`config.mk`:
```
export PLATFORM = ihp-sg13g2
export DESIGN_NAME = data_mem_master
export DESIGN_NICKNAME = d
export VERILOG_FILES = /design/src/rtl/data_mem_master.sv
export SDC_FILE = /design/constraint.sdc
export NUM_CORES = 1
export LEC_CHECK = 0
export CAP_MARGIN = 20
export CORE_MARGIN = 20
export CORE_UTILIZATION = 25
export DETAILED_ROUTE_END_ITERATION = 16
export DONT_BUFFER_PORTS = 1
export PLACE_DENSITY = 0.39
export REMOVE_ABC_BUFFERS = 1
export SYNTH_ARGS = -nofsm -noshare
export SYNTH_HDL_FRONTEND = slang
export SYNTH_SLANG_ARGS = --single-unit
```
`constraint.sdc`:
```
create_clock -name clk -period 0.9 [get_ports clk]
set_input_delay 0.045 -clock clk [delete_from_list [all_inputs] [get_ports clk]]
set_output_delay 0.045 -clock clk [all_outputs]
set_load 0.01 [all_outputs]
```
`src/rtl/data_mem_master.sv`:
```
// Data-port initiator for the shared memory: sequences byte/16-bit loads and stores as byte accesses.
// Optional sign extension of byte loads is enabled by defining DATA_MEM_MASTER_SIGNEXT_EN.
module data_mem_master #(
    parameter int unsigned ADDR_W = 8,
    parameter int unsigned DATA_W = 8
) (
    input  logic                clk,
    input  logic                rst_n,
    input  logic                req_valid,
    output logic                req_ready,
    input  logic                req_we,
    input  logic                req_wide,
    input  logic                req_signed,
    input  logic [ADDR_W-1:0]   req_addr,
    input  logic [2*DATA_W-1:0] req_wdata,
    output logic                resp_valid,
    output logic [2*DATA_W-1:0] resp_rdata,
    output logic [ADDR_W-1:0]   mem_addr,
    output logic [DATA_W-1:0]   mem_wdata,
    output logic                mem_wen,
    input  logic [DATA_W-1:0]   mem_rdata,
    output logic                busy
);

`ifdef DATA_MEM_MASTER_SIGNEXT_EN
    localparam bit SignExtEn = 1'b1;
`else
    localparam bit SignExtEn = 1'b0;
`endif

    typedef enum logic [2:0] {
        StIdle,
        StWrLo,
        StWrHi,
        StRdAddr,
        StRdLo,
        StRdHi
    } state_e;

    state_e              state;
    logic                wide_q;
    logic                signed_q;
    logic [DATA_W-1:0]   wdata_hi_q;
    logic [DATA_W-1:0]   lo_q;
    logic [2*DATA_W-1:0] byte_load;

    assign req_ready = (state == StIdle);
    assign busy      = (state != StIdle);

    always_comb begin
        byte_load = {{DATA_W{1'b0}}, mem_rdata};
        if (SignExtEn && signed_q && mem_rdata[DATA_W-1]) begin
            byte_load[2*DATA_W-1:DATA_W] = '1;
        end
    end

    always_ff @(posedge clk or negedge rst_n) begin
        if (!rst_n) begin
            state      <= StIdle;
            wide_q     <= 1'b0;
            signed_q   <= 1'b0;
            wdata_hi_q <= '0;
            lo_q       <= '0;
            mem_addr   <= '0;
            mem_wdata  <= '0;
            mem_wen    <= 1'b0;
            resp_valid <= 1'b0;
            resp_rdata <= '0;
        end else begin
            resp_valid <= 1'b0;
            unique case (state)
                StIdle: begin
                    if (req_valid) begin
                        wide_q     <= req_wide;
                        signed_q   <= req_signed;
                        wdata_hi_q <= req_wdata[2*DATA_W-1:DATA_W];
                        mem_addr   <= req_addr;
                        if (req_we) begin
                            mem_wdata <= req_wdata[DATA_W-1:0];
                            mem_wen   <= 1'b1;
                            state     <= StWrLo;
                        end else begin
                            state     <= StRdAddr;
                        end
                    end
                end
                StWrLo: begin
                    if (wide_q) begin
                        mem_addr  <= mem_addr + ADDR_W'(1);
                        mem_wdata <= wdata_hi_q;
                        state     <= StWrHi;
                    end else begin
                        mem_wen    <= 1'b0;
                        resp_valid <= 1'b1;
                        resp_rdata <= '0;
                        state      <= StIdle;
                    end
                end
                StWrHi: begin
                    mem_wen    <= 1'b0;
                    resp_valid <= 1'b1;
                    resp_rdata <= '0;
                    state      <= StIdle;
                end
                StRdAddr: begin
                    // Issue the high-byte address while the low byte is being read.
                    if (wide_q) begin
                        mem_addr <= mem_addr + ADDR_W'(1);
                    end
                    state <= StRdLo;
                end
                StRdLo: begin
                    if (wide_q) begin
                        lo_q  <= mem_rdata;
                        state <= StRdHi;
                    end else begin
                        resp_rdata <= byte_load;
                        resp_valid <= 1'b1;
                        state      <= StIdle;
                    end
                end
                StRdHi: begin
                    resp_rdata <= {mem_rdata, lo_q};
                    resp_valid <= 1'b1;
                    state      <= StIdle;
                end
                default: begin
                    mem_wen <= 1'b0;
                    state   <= StIdle;
                end
            endcase
        end
    end

endmodule

```
After elaboration in Yosys (flattened, before gate mapping)
Cells that the tools add are included.
{"block": "word_totals", "in_bits": 38, "elab_cells": 58, "rom_bits": 0, "ramBits": 0, "out_inout_bits": 36, "regBits": 54, "latchBits": 0, "mem_count": 0}
{"block": "classes", "mux": 21, "mul": 0, "shift": 0, "n_eq_ne": 11, "n_div": 0, "reduce_logical": 15, "bitwise": 1, "add_sub_neg": 1, "n_lt_le_gt_ge": 0}
{"operator": "16-bit case mux with 4 select lines", "count": 1}
{"operator": "8-bit 2-to-1 mux", "count": 5}
{"operator": "16-bit 2-to-1 mux", "count": 2}
{"operator": "8-bit case mux with 2 select lines", "count": 2}
{"operator": "3-bit case mux with 4 select lines", "count": 1}
{"operator": "8-bit by 1-bit adder with 8-bit output, second input constant", "count": 1}
{"operator": "2-bit inequality test, second input constant", "count": 4}
{"operator": "4-bit AND reduction", "count": 2}
{"operator": "3-bit by 2-bit equality test with 1-bit output, second input constant", "count": 2}
{"operator": "3-bit equality test, second input constant", "count": 2}
{"operator": "3-bit 2-to-1 mux", "count": 2}
{"operator": "3-bit AND reduction", "count": 2}
{"operator": "2-bit OR reduction", "count": 3}
{"operator": "1-bit 2-to-1 mux", "count": 4}
{"operator": "2-bit 2-to-1 mux", "count": 2}
{"operator": "2-bit by 1-bit inequality test with 1-bit output, second input constant", "count": 2}
{"operator": "2-bit AND reduction", "count": 2}
{"operator": "2-bit nonzero test", "count": 2}
{"operator": "4-bit nonzero test", "count": 1}
{"operator": "3-bit by 1-bit equality test with 1-bit output, second input constant", "count": 1}
{"operator": "3-bit logical NOT", "count": 1}
{"operator": "1-bit case mux with 3 select lines", "count": 1}
{"operator": "3-bit nonzero test", "count": 1}
{"operator": "3-bit OR reduction", "count": 1}
{"operator": "other kinds (2)", "count": 2}

Logic depth before layout (Yosys ltp)
Gate-level depths: netlist of run 1.
{"block": "depth", "depth_word": 4, "mapped_depth": 7, "mapped_depth_nobuf": 5}

Worst setup path before layout of run 1
OpenSTA, ideal clock, no wires.
{"block": "synth_path", "path_type": "reg-to-reg", "start": "register wide_q", "end": "register resp_rdata[7]", "setup_ns": 0.122, "required_ns": 0.778, "path_buffers": 1, "arrival_ns": 0.910, "period_less_slack_ns": 1.032, "stages_incl_launch_ff": 6, "path_slack_ns": -0.132, "path_cell_list": "dfrbpq_1 nor2b_1 o21ai_1 a21oi_2 buf_4 mux2_1"}
{"block": "synth_between", "elab_chain_cells": 2, "elab_cells_between_ends": 3, "classes_between": "eq/ne: 2; reduce/logical: 1"}
{"item": "start: declaration", "line": "41", "text": "logic wide_q;"}
{"item": "start signal: assignment", "line": "74", "text": "wide_q <= req_wide;"}
{"item": "2-bit inequality test (no source line)"}
{"item": "3-bit AND reduction (no source line) (*)"}
{"item": "end signal: assignment", "line": "117", "text": "resp_rdata <= byte_load;"}
{"item": "end signal: assignment", "line": "123", "text": "resp_rdata <= {mem_rdata, lo_q};"}
{"item": "end: declaration", "line": "17", "text": "output logic [2*DATA_W-1:0] resp_rdata,"}
Mark *: on every way between the ends. The rest lies on a longest branch, timed or not.
A chain may end at the register's enable or synchronous reset.

Worst setup path in the final report of run 1
{"block": "layout_path", "start": "register state[0]", "end": "register mem_addr[4]"}
{"block": "layout_between", "elab_chain_cells": 4, "elab_cells_between_ends": 9, "classes_between": "eq/ne: 4; mux: 1; reduce/logical: 4"}
{"item": "start: declaration", "line": "40", "text": "state_e state;"}
{"item": "start signal: assignment", "line": "59", "text": "state <= StIdle;"}
{"item": "start signal: assignment", "line": "81", "text": "state <= StWrLo;"}
{"item": "start signal: assignment", "line": "83", "text": "state <= StRdAddr;"}
{"item": "3-bit by 2-bit equality test with 1-bit output / 3-bit by 1-bit equality test with 1-bit output (equally long branches)", "line": "71", "text": "unique case (state)"}
{"item": "2-bit OR reduction (no source line)"}
{"item": "2-bit by 1-bit inequality test with 1-bit output (no source line) / 2-bit nonzero test (equally long branches)"}
{"item": "3-bit AND reduction (no source line)"}
{"item": "end signal: assignment", "line": "77", "text": "mem_addr <= req_addr;"}
{"item": "end signal: assignment", "line": "89", "text": "mem_addr <= mem_addr + ADDR_W'(1);"}
{"item": "end signal: assignment", "line": "108", "text": "mem_addr <= mem_addr + ADDR_W'(1);"}
{"item": "end: declaration", "line": "18", "text": "output logic [ADDR_W-1:0] mem_addr,"}
Parallel ways exist; a longest one is shown, timed or not.

==> impl_results.md, run 1 <==
* Status: complete, but fails checks
* Failing checks: fanout limit, setup timing
* Core area at about 19,000 sq um
* P per Cell Area at roughly 1600 nW/um^2
* CP dominant cell by count: buf_8
* Biggest area consumer among synthesized cells: dfrbpq_1
* # diodes at 0
* Worst min path class: input pin to register
* Leak pwr at ~0.84 uW
* Setup crit start kind: register
* DRC Markers at 0
* Vias per Instance at 5.77
* Worst path max stage delay at 0.21 ns
* Detailed Place HPWL at between 7000 and 8000 um
* Synthesized area per cell at ~20 sq um
* Hold Vio Cnt, Final at 0
* # Max-Cap Violations at 0
* Synth warn at 1
* Initial antenna violation count at 0
* Worst-Margin Slew at ~0.69 ns
* Antenna viol nets, final at 0
* DRT Pass-1 Iters at 4
* Die area at 32,000 sq um
* RSZ-0062 raised after global routing: true
* Gpl congestion at 0.520
* Crit-path slowest cell: dfrbpq_2
* Critical Path End Type: register
* Setup Skew at 0.00552 ns
* Placed Area at 5160 sq um
* DP Worst Slack at -0.0886 ns
* H-tree levels at 3
* Final worst path period need at around 0.97 ns
* Mapped cell area at slightly below 5000 sq um
* Top post-synthesis cells by area: dfrbpq_1, mux2_1, a21o_1
* Routed WL per cell at approximately 31 um
* Required time of the critical path at slightly above 1 ns
* First-pass GRT wire length at around 15,000 um
* Via count at 1,927
* Share of cells above drive strength 1 at 0.168
* Period utilisation layout at 1.08
* Cells after synthesis at 239
* Placed Cells incl. Taps at 279
* Reg clk slew, reported paths at 0.05 ns
* Port buffer count at 0
* Clock Sinks at 54
* Slew headroom at 0.724
* Fmax at 1030 MHz
* Final Slew Violations at 0
* Top delay family on crit path: compound AO/OA/AOI/OAI gates
* Tot GR Track Use at 0.0440
* TritonCTS clock tree: built
* Pin count of the biggest net entering global routing at 55
* Synth cell count leaders: dfrbpq_1, mux2_1, a21o_1, inv_1, nor2_1
* Layout Utilization at 0.325
* Initial Util at 0.256
* TritonCTS buffer count at 9
* Yosys top cell area share at 0.549
* Die H at 179 um
* Drt initial violations at 48
* I/O Pins at between 70 and 80
* Clk root buf: buf_4
* Ys flop type: dfrbpq_1
* Post-synthesis cell type count at 30
* CP Cell Sequence: buf_8, nand2b_1, o21ai_1, buf_8, nand3_1, a22oi_1
* Number of global-route vias before repair at 2,084
* Worst skew pair latency at 0.23 ns
* Finish-stage setup viols at 67
* Cell with the most instances after synthesis: dfrbpq_1
* Gr ovfl total at 0
* Seq cells post-synth at 54
* Non-Filler Instances at 334
* N_taps at 0
* CP Class: register to register
* Sequential element share of the synthesized area at 0.549
* Crit path buf inv count at 2
* WL final at 10,400 um
* Layout area overhead at 26.8%
* Die Wd at 179 um
* Clock Path Buffers at 2
* Max VDD drop at 13,200 uV
* Num rows at 36
* Post-route cell area at 6110 sq um
* Pins over their fanout limit at 2
* Setup ws final at -0.0679 ns
* WP data arrival at 1.07 ns
* NumNets Final at 372
* Crit path max fanout at 8
-- area by class of cell --
type	instances	area (sq um)
fillers	1221	12700
flip-flops and latches	54	2650
multi-input cells	153	1860
repair buffers	97	1330
clock buffers	9	131
inverters	19	123
clock inverters	2	10.9
-- final timing paths --
path / from / end / slack (ns) / cells past startpoint
worst max-delay path: state[0]$_DFFE_PN0P_ / mem_addr[4]$_DFFE_PN0P_ / -0.07 / 6
max in group asynchronous: rst_n / resp_rdata[6]$_DFFE_PN0P_ / -0.04 / 1
min in group asynchronous: rst_n / resp_rdata[14]$_DFFE_PN0P_ / 0.46 / 2
worst min register to register: wdata_hi_q[4]$_DFFE_PN0P_ / wdata_hi_q[4]$_DFFE_PN0P_ / 0.32 / 1
worst min-delay path: req_we / mem_wen$_DFFE_PN0P_ / 0.01 / 3
worst max register to register: state[0]$_DFFE_PN0P_ / mem_addr[4]$_DFFE_PN0P_ / -0.07 / 6
-- worst register-to-register path, stage by stage (launching register included) --
cell and delay (ns):
dfrbpq_2 0.21, buf_8 0.08, nand2b_1 0.10, o21ai_1 0.15, buf_8 0.12, nand3_1 0.09
a22oi_1 0.09
-- sequential cells by signal (all words and copies together) (netlist names) --
signal,count
state,3
lo_q,8
mem_addr,8
resp_rdata,16
wdata_hi_q,8
wide_q,1
mem_wen,1
resp_valid,1
mem_wdata,8
-- stage by stage --
step / hold slack [ns] / setup TNS, ns / power [uW]
5_1_grt: 0.000140 / -7.21 / 10600
3_5_place_dp: 0.178 / -2.97 / 8560
6_report: 0.0107 / -2.28 / 10000
4_1_cts: -0.0730 / -2.87 / 9790
3_3_place_gp: 0.177 / -2.48 / 8540
2_1_floorplan: 0.142 / -6.88 / 7100
-- placed cells by master (no fill, tap or decap), drive strengths merged --
master and instances:
buf 75, dfrbpq 54, mux2 41, dlygate4sd3 31, inv 21, a21o 18, nor2 14, o21ai 13
nand3 13, nand2 12, and2 9, a22oi 9, nand2b 6, nor3 4, nor2b 4, and3 2
or2 2, nor4 2, a21oi 2, nand3b 1, nand4 1
-- repair_timing --
action / in CTS / in global routing
gates cloned: 0 / 0
pin swaps: 14 / 11
hold buffers: 25 / 7
gates resized for setup: 15 / 13
setup buffers: 4 / 9
setup endpoints to repair: 52 / 51
endpoints found under the hold margin: 86 / 28
-- report_power, final --
part,internal [uW],total (uW),switching [uW]
logic,2280,3850,1560
clock network,377,912,535
registers,4710,5250,543
-- kinds of logic after synthesis --
kind of cell | count (synthesis) | synth area share
AOI/OAI and AO/OA | 42 | 0.0971
buffers and inverters | 32 | 0.0697
DFF | 54 | 0.549
and+or+nand+nor | 70 | 0.130
muxes | 41 | 0.154
-- metal layers --
metal,wire [um],GRT usage,up-vias
Metal1,-,-,1053
Metal2,5450,0.104,865
Metal3,4890,0.0750,9
Metal4,46,0,0
Metal5,0,0,-
Note: power is estimated with default switching activity, not from simulation.
==> run 2: changes to the inputs <==
--- a/config.mk
+++ b/config.mk
@@ -8,6 +8,7 @@
 export CAP_MARGIN = 20
 export CORE_MARGIN = 20
 export CORE_UTILIZATION = 25
+export CTS_BUF_LIST = sg13g2_buf_16
 export DETAILED_ROUTE_END_ITERATION = 16
 export DONT_BUFFER_PORTS = 1
 export PLACE_DENSITY = 0.39
==> constraint.sdc (replaced) <==
create_clock -name clk -period 0.9 [get_ports clk]
set_input_delay 0.045 -clock clk [delete_from_list [all_inputs] [get_ports clk]]
set_output_delay 0.045 -clock clk [all_outputs]
set_load 0.1 [all_outputs]
==> run 2 against run 1 <==
The flow finishes with violations (hold timing, setup timing). Register-to-register slack barely moved. Non-clock buffer count increased by 18. Clock power up 140%. Core utilization is 2.7 points higher. Clock skew fell by 0.0033 ns. Fmax up 0.38%. Total power rose by 44%. Setup slack gained 0.0037 ns. Combinational power grew 86%. Largest power group is now combinational cells. Highest routed layer unchanged.
==> impl_results.md, run 2 (synthesis gave the netlist of run 1 again) <==
* Required time of the critical path at 0.95 ns (-0.06 ns)
* Failing checks: hold timing, setup timing
* H-tree levels at 3 (unchanged)
* Layout Utilization at 0.351 (+0.0266)
* Worst skew pair latency at 0.16 ns (-0.07 ns)
* RR Endpoint: mem_addr[0]$_DFFE_PN0P_
* Hold_ws at -0.00963 ns (-0.0203 ns)
* Share of cells above drive strength 1 at 0.276 (+0.108)
* RSZ-0062 raised after global routing: true
* Combinational share of power at 0.496 (+0.112)
* Die Wd at 179 um (unchanged)
* Final Slew Violations at 0 (unchanged)
* Most frequent cells in the layout: dfrbpq_1, mux2_1, buf_1
* CP Cell Sequence: buf_8, nand2b_2, o21ai_1, buf_8, nand3_1, a21o_1
* Placed Area at 5540 sq um (+7.3%)
* Most common cell after layout, fill and taps aside: dfrbpq_1
* Reg clk slew, reported paths at 0.02 ns (-0.03 ns)
* Max VDD drop at 17,100 uV (+29%)
* GR Metal2 Demand/Resource at 0.104 (-0.000287)
* Tot GR Track Use at 0.0441 (+0.0000626)
* Finish-stage setup viols at 48 (-28%)
* Hold Vio Cnt, Final at 16 (+16)
* Period utilisation layout at 1.07 (-0.00409)
* Port buffer count at 0 (unchanged)
* Final worst path period need at 0.964 ns (-0.00368 ns)
* Setup crit start kind: register
* Largest register FFs at 16 (unchanged)
* Clock Path Buffers at 2 (unchanged)
* I/O Pins at 74 (unchanged)
* GR Util Metal4 at 0 (unchanged)
* Reg2reg start: state[0]$_DFFE_PN0P_
* Reg2reg setup slack at -0.06 ns (about the same)
* Pin count of the biggest net entering global routing at 55 (unchanged)
* Crit path max fanout at 8 (unchanged)
* Pins over their fanout limit at 0 (-2)
* Die area at 32,000 sq um (unchanged)
* Reg power frac at 0.354 (-0.171)
* Fmax at 1040 MHz (+0.38%)
* Reg2Reg Depth at 6 (unchanged)
* NumNets Final at 390 (+4.8%)
* Clk pwr share at 0.150 (+0.059)
* WL final at 10,200 um (-1.9%)
* CP dominant cell by count: buf_8
* WP data arrival at 1.01 ns (-0.06 ns)
* Num rows at 36 (unchanged)
* Vias per Instance at 5.49 (-4.9%)
* Status: complete, but fails checks
* Core area at 18,800 sq um (unchanged)
* Die H at 179 um (unchanged)
* Setup Skew at 0.00225 ns (-0.00327 ns)
* Sw Share at 0.354 (+0.0897)
* Routed WL per cell at 28.9 um (-6.9%)
* Initial antenna violation count at 0 (unchanged)
* TritonCTS buffer count at 9 (unchanged)
* Detailed Place HPWL at 7280 um (-0.21%)
* Gr ovfl total at 0 (unchanged)
* Final Power at 14,400 uW (+44%)
* DRT Pass-1 Iters at 4 (unchanged)
* Biggest register: resp_rdata
* Gpl congestion at 0.522 (+0.40%)
* Setup ws final at -0.0643 ns (+0.00368 ns)
* Via count at 1,931 (+0.21%)
* # Max-Cap Violations at 0 (unchanged)
* N_taps at 0 (unchanged)
* Worst path max stage delay at 0.20 ns (about the same)
* CP Class: register to register
* Total negative slack at -1.12 ns (+1.16 ns)
* Routing usage on Metal3 at 0.0754 (+0.000441)
* DRC Markers at 0 (unchanged)
* # diodes at 0 (unchanged)
* Clk root buf: buf_16
* Drt initial violations at 37 (-23%)
* Number of global-route vias before repair at 2,245 (+7.7%)
* Clock Sinks at 54 (unchanged)
* Worst-Margin Slew at 0.428 ns (-0.265 ns)
* TritonCTS clock tree: built
* Worst min path class: input pin to asynchronous set/reset pin
* Slew headroom at 0.829 (+0.106)
* Filler instances at 1,187 (-2.8%)
* Busiest grt layer: Metal2
* P per Cell Area at 2180 nW/um^2 (+33%)
* Post-route cell area at 6610 sq um (+8.2%)
* Cell-internal power at 9330 uW (+27%)
* Leak pwr at 0.819 uW (-2.0%)
* Critical Path End Type: register
* Antenna viol nets, final at 0 (unchanged)
* Initial Util at 0.256 (unchanged)
* Layout area overhead at 37.2%
* Psw at 5100 uW (+93%)
* Crit-path slowest cell: dfrbpq_2
* First-pass GRT wire length at 15,500 um (+1.5%)
==> run 2: cell count changes in the layout (fill, tap and decap cells not counted), moves of 5 or more <==
cell / before / now
dlygate4sd3_1: 31 / 10
buf_1: 36 / 41
nor2_1: 13 / 8
buf_4: 11 / 4
buf_2: 10 / 38
nor2_2: 1 / 6
buf_16: 1 / 15
==> run 2: area by class of cell <==
| cell class | count | area (sq um) | share of cell area |
|---|---|---|---|
| flip-flops and latches | 54 | 2650 | 0.401 |
| clock inverters | 2 | 10.9 | 0.00165 |
| multi-input cells | 153 | 1900 | 0.287 |
| repair buffers | 115 | 1510 | 0.229 |
| clock buffers | 9 | 408 | 0.0617 |
| inverters | 19 | 131 | 0.0198 |
==> run 2: how the worst max path moves through the flow <==
stage	start	endpoint	slack [ns]	cells after the start
4_1_cts	state[0]$_DFFE_PN0P_	mem_addr[0]$_DFFE_PN0P_	-0.07	6
6_report	state[0]$_DFFE_PN0P_	mem_addr[0]$_DFFE_PN0P_	-0.06	6
2_1_floorplan	state[2]$_DFFE_PN0P_	mem_addr[5]$_DFFE_PN0P_	-0.80	5
3_3_place_gp	wide_q$_DFFE_PN0P_	resp_rdata[6]$_DFFE_PN0P_	-0.11	5
5_1_grt	state[0]$_DFFE_PN0P_	mem_addr[5]$_DFFE_PN0P_	-0.12	6
3_5_place_dp	state[2]$_DFFE_PN0P_	resp_rdata[4]$_DFFE_PN0P_	-0.14	6
==> run 2: stage by stage <==
step           setup WS (ns)  cells
6_report             -0.0643    352
5_1_grt               -0.119    352
4_1_cts              -0.0694    348
3_5_place_dp          -0.138    314
3_3_place_gp          -0.110    314
2_1_floorplan         -0.804    226
==> run 2: critical path, delay by kind of cell, from the launching register on <==
family / cells / cell delay, ns
AOI/OAI and AO/OA: 2 / 0.25
buffers and inverters: 2 / 0.21
DFF: 1 / 0.20
and+or+nand+nor: 2 / 0.19
==> run 2: power by group through the flow <==
stage,clock [uW],sequential [uW],combinational [uW]
after floorplan,0,7170,2080
after CTS,2220,5120,7130
after detailed placement,0,5100,6130
after global placement,0,5110,6110
after global routing,2310,5200,7580
final,2170,5110,7150
==> run 2: metal layers <==
layer | share of wire | routed length, um
Metal5 | 0 | 0
Metal2 | 0.53 | 5390
Metal4 | 0.0013 | 13
Metal3 | 0.47 | 4790
==> run 2: repair_timing <==
action,in CTS,in global routing
setup endpoints to repair,52,53
endpoints found under the hold margin,9,5
pin swaps,28,8
gates resized for setup,28,13
setup buffers,15,5
hold buffers,9,1
==> run 3: changes to the inputs <==
--- a/config.mk
+++ b/config.mk
@@ -13,6 +13,7 @@
 export DONT_BUFFER_PORTS = 1
 export PLACE_DENSITY = 0.39
 export REMOVE_ABC_BUFFERS = 1
+export SETUP_SLACK_MARGIN = 0.1
 export SYNTH_ARGS = -nofsm -noshare
 export SYNTH_HDL_FRONTEND = slang
 export SYNTH_SLANG_ARGS = --single-unit
==> run 3 against run 2 <==
The run still ends with hold timing, setup timing unresolved. Combinational power rose by 5.6%. Count of clock-buffer cells in the layout did not move. Die area did not move. Via count rose by 0.83%. Register-to-register slack barely moved. Non-clock buffer count rose by 7. Core utilization rose by 0.85 points. Final area rose by 2.4%. Wire length rose by 0.52%.
==> impl_results.md, run 3 (synthesis gave the netlist of run 1 again) <==
* TritonCTS clock tree: built
* Initial antenna violation count at 0 (unchanged)
* Vias per Instance at 5.42 (-1.1%)
* WL final at 10,200 um (+0.52%)
* Total negative slack at -1.30 ns (-0.177 ns)
* Pin count of the biggest net entering global routing at 55 (unchanged)
* P per Cell Area at 2190 nW/um^2 (+0.35%)
* Combinational share of power at 0.509 (+0.013)
* Reg2reg start: state[0]$_DFFE_PN0P_
* Final Slew Violations at 0 (unchanged)
* Worst skew pair latency at 0.16 ns (about the same)
* Most common cell after layout, fill and taps aside: dfrbpq_1
* Critical Path End Type: register
* Via count at 1,947 (+0.83%)
* Max VDD drop at 17,100 uV (about the same)
* Die H at 179 um (unchanged)
* Psw at 5170 uW (+1.4%)
* Crit. Startpoint: state[0]$_DFFE_PN0P_
* CP Cell Sequence: buf_8, nand2b_2, o21ai_1, buf_8, nand3_1, a21o_1
* Finish-stage setup viols at 49 (+2.1%)
* Clock Sinks at 54 (unchanged)
* Layout area overhead at 40.5%
* Number of global-route vias before repair at 2,261 (+0.71%)
* TritonCTS buffer count at 9 (unchanged)
* Failing checks: hold timing, setup timing
* Num rows at 36 (unchanged)
* Reg clk slew, reported paths at 0.02 ns (about the same)
* Cell-internal power at 9650 uW (+3.5%)
* Gpl congestion at 0.522 (unchanged)
* Layout Utilization at 0.360 (+0.00849)
* Core area at 18,800 sq um (unchanged)
* Setup Skew at 0.00222 ns (-0.0000328 ns)
* Largest register FFs at 16 (unchanged)
* Worst-Margin Slew at 0.239 ns (-0.189 ns)
* RSZ-0062 raised after global routing: true
* H-tree levels at 3 (unchanged)
* N_taps at 0 (unchanged)
* Hold Vio Cnt, Final at 19 (+3)
* Slew headroom at 0.905 (+0.0753)
* NumNets Final at 397 (+1.8%)
* WP data arrival at 1.03 ns (+0.02 ns)
* Hold_ws at -0.00950 ns (+0.000130 ns)
* DRC Markers at 0 (unchanged)
* # Max-Cap Violations at 0 (unchanged)
* Sw Share at 0.349 (-0.00463)
* Critical path depth in cells at 6 (unchanged)
* Fmax at 1020 MHz (-1.5%)
* Crit path max fanout at 8 (unchanged)
* Leak pwr at 0.811 uW (-1.0%)
* Status: complete, but fails checks
* DRT Pass-1 Iters at 4 (unchanged)
* Port buffer count at 0 (unchanged)
* Gr ovfl total at 0 (unchanged)
* RR Endpoint: mem_addr[0]$_DFFE_PN0P_
* CP dominant cell by count: buf_8
* Setup ws final at -0.0791 ns (-0.0149 ns)
* Detailed Place HPWL at 7280 um (unchanged)
* CP Class: register to register
* Reg2Reg Depth at 6 (unchanged)
* Reg power frac at 0.344 (-0.010)
* Clock Path Buffers at 2 (unchanged)
* # diodes at 0 (unchanged)
* Pins over their fanout limit at 0 (unchanged)
* First-pass GRT wire length at 15,500 um (+0.23%)
* Worst setup endpoint: mem_addr[0]$_DFFE_PN0P_
* Die Wd at 179 um (unchanged)
* Clk pwr share at 0.147 (-0.003)
* Initial Util at 0.256 (unchanged)
* Reg2reg setup slack at -0.08 ns (about the same)
* Biggest register: resp_rdata
* Required time of the critical path at 0.95 ns (about the same)
* Period utilisation layout at 1.09 (+0.0165)
* Most frequent cells in the layout: dfrbpq_1, buf_1, mux2_1
* Drt initial violations at 37 (unchanged)
* Routed WL per cell at 28.5 um (-1.4%)
* I/O Pins at 74 (unchanged)
* Tot GR Track Use at 0.0441 (about the same)
* Worst min path class: input pin to asynchronous set/reset pin
* Crit path buf inv count at 2 (unchanged)
* Setup crit start kind: register
* Final worst path period need at 0.979 ns (+0.0149 ns)
* Die area at 32,000 sq um (unchanged)
* Share of cells above drive strength 1 at 0.290 (+0.0141)
* Antenna viol nets, final at 0 (unchanged)
* Worst path max stage delay at 0.20 ns (about the same)
* Top delay family on crit path: compound AO/OA/AOI/OAI gates
* Crit-path slowest cell: dfrbpq_2
* Clk root buf: buf_16
run 3: cell types whose count changed in the layout (fill, tap and decap cells not counted), sizes merged:
cell,delta
buf,+7
run 3: how the worst min path moves through the flow:
stage | from | end | slack [ns]
after global routing | req_wdata[8] | wdata_hi_q[0]$_DFFE_PN0P_ | 0.0002
after detailed placement | mem_rdata[2] | lo_q[2]$_DFFE_PN0P_ | 0.18
after CTS | req_wdata[13] | wdata_hi_q[5]$_DFFE_PN0P_ | 0.0005
after global placement | req_wdata[9] | wdata_hi_q[1]$_DFFE_PN0P_ | 0.18
after floorplan | rst_n | lo_q[0]$_DFFE_PN0P_ | 0.14
final | rst_n | mem_wdata[5]$_DFFE_PN0P_ | -0.009
run 3: metal layers:
metal | track usage | vias to the layer above | part of all wire | routed length [um]
Metal4 | 0 | 0 | 0.00078 | 8
Metal3 | 0.0761 | 2 | 0.47 | 4820
Metal1 | - | 1104 | - | -
Metal2 | 0.103 | 841 | 0.53 | 5410
Metal5 | 0 | - | 0 | 0
run 3: power groups by stage:
stage	registers, uW	logic [uW]	clock network, uW
after global routing	5200	7980	2310
after CTS	5120	7290	2220
after detailed placement	5100	6130	0
final	5100	7550	2180
after floorplan	7170	2080	0
after global placement	5110	6110	0
run 3: final cells by class:
cell class              instances  area [sq um]
repair buffers                122          1670
inverters                      19           136
clock inverters                 2          10.9
fillers                      1190         12000
flip-flops and latches         54          2650
clock buffers                   9           408
multi-input cells             153          1900
run 3: metrics by stage:
step | std cells | setup slack [ns] | total power [uW] | cell area, sq um
6_report | 359 | -0.0791 | 14800 | 6770
2_1_floorplan | 226 | -0.804 | 9250 | 4610
3_3_place_gp | 314 | -0.110 | 11200 | 5540
4_1_cts | 353 | -0.0694 | 14600 | 6590
5_1_grt | 359 | -0.136 | 15500 | 6770
3_5_place_dp | 314 | -0.138 | 11200 | 5540
run 3: repair_timing:
item	4_1_cts	5_1_grt
cloned	0	0
pin swaps	26	6
gates resized for setup	31	21
hold buffers	9	1
setup buffers	19	5
hold endpoints to repair	9	5
endpoints found under the setup margin	55	57
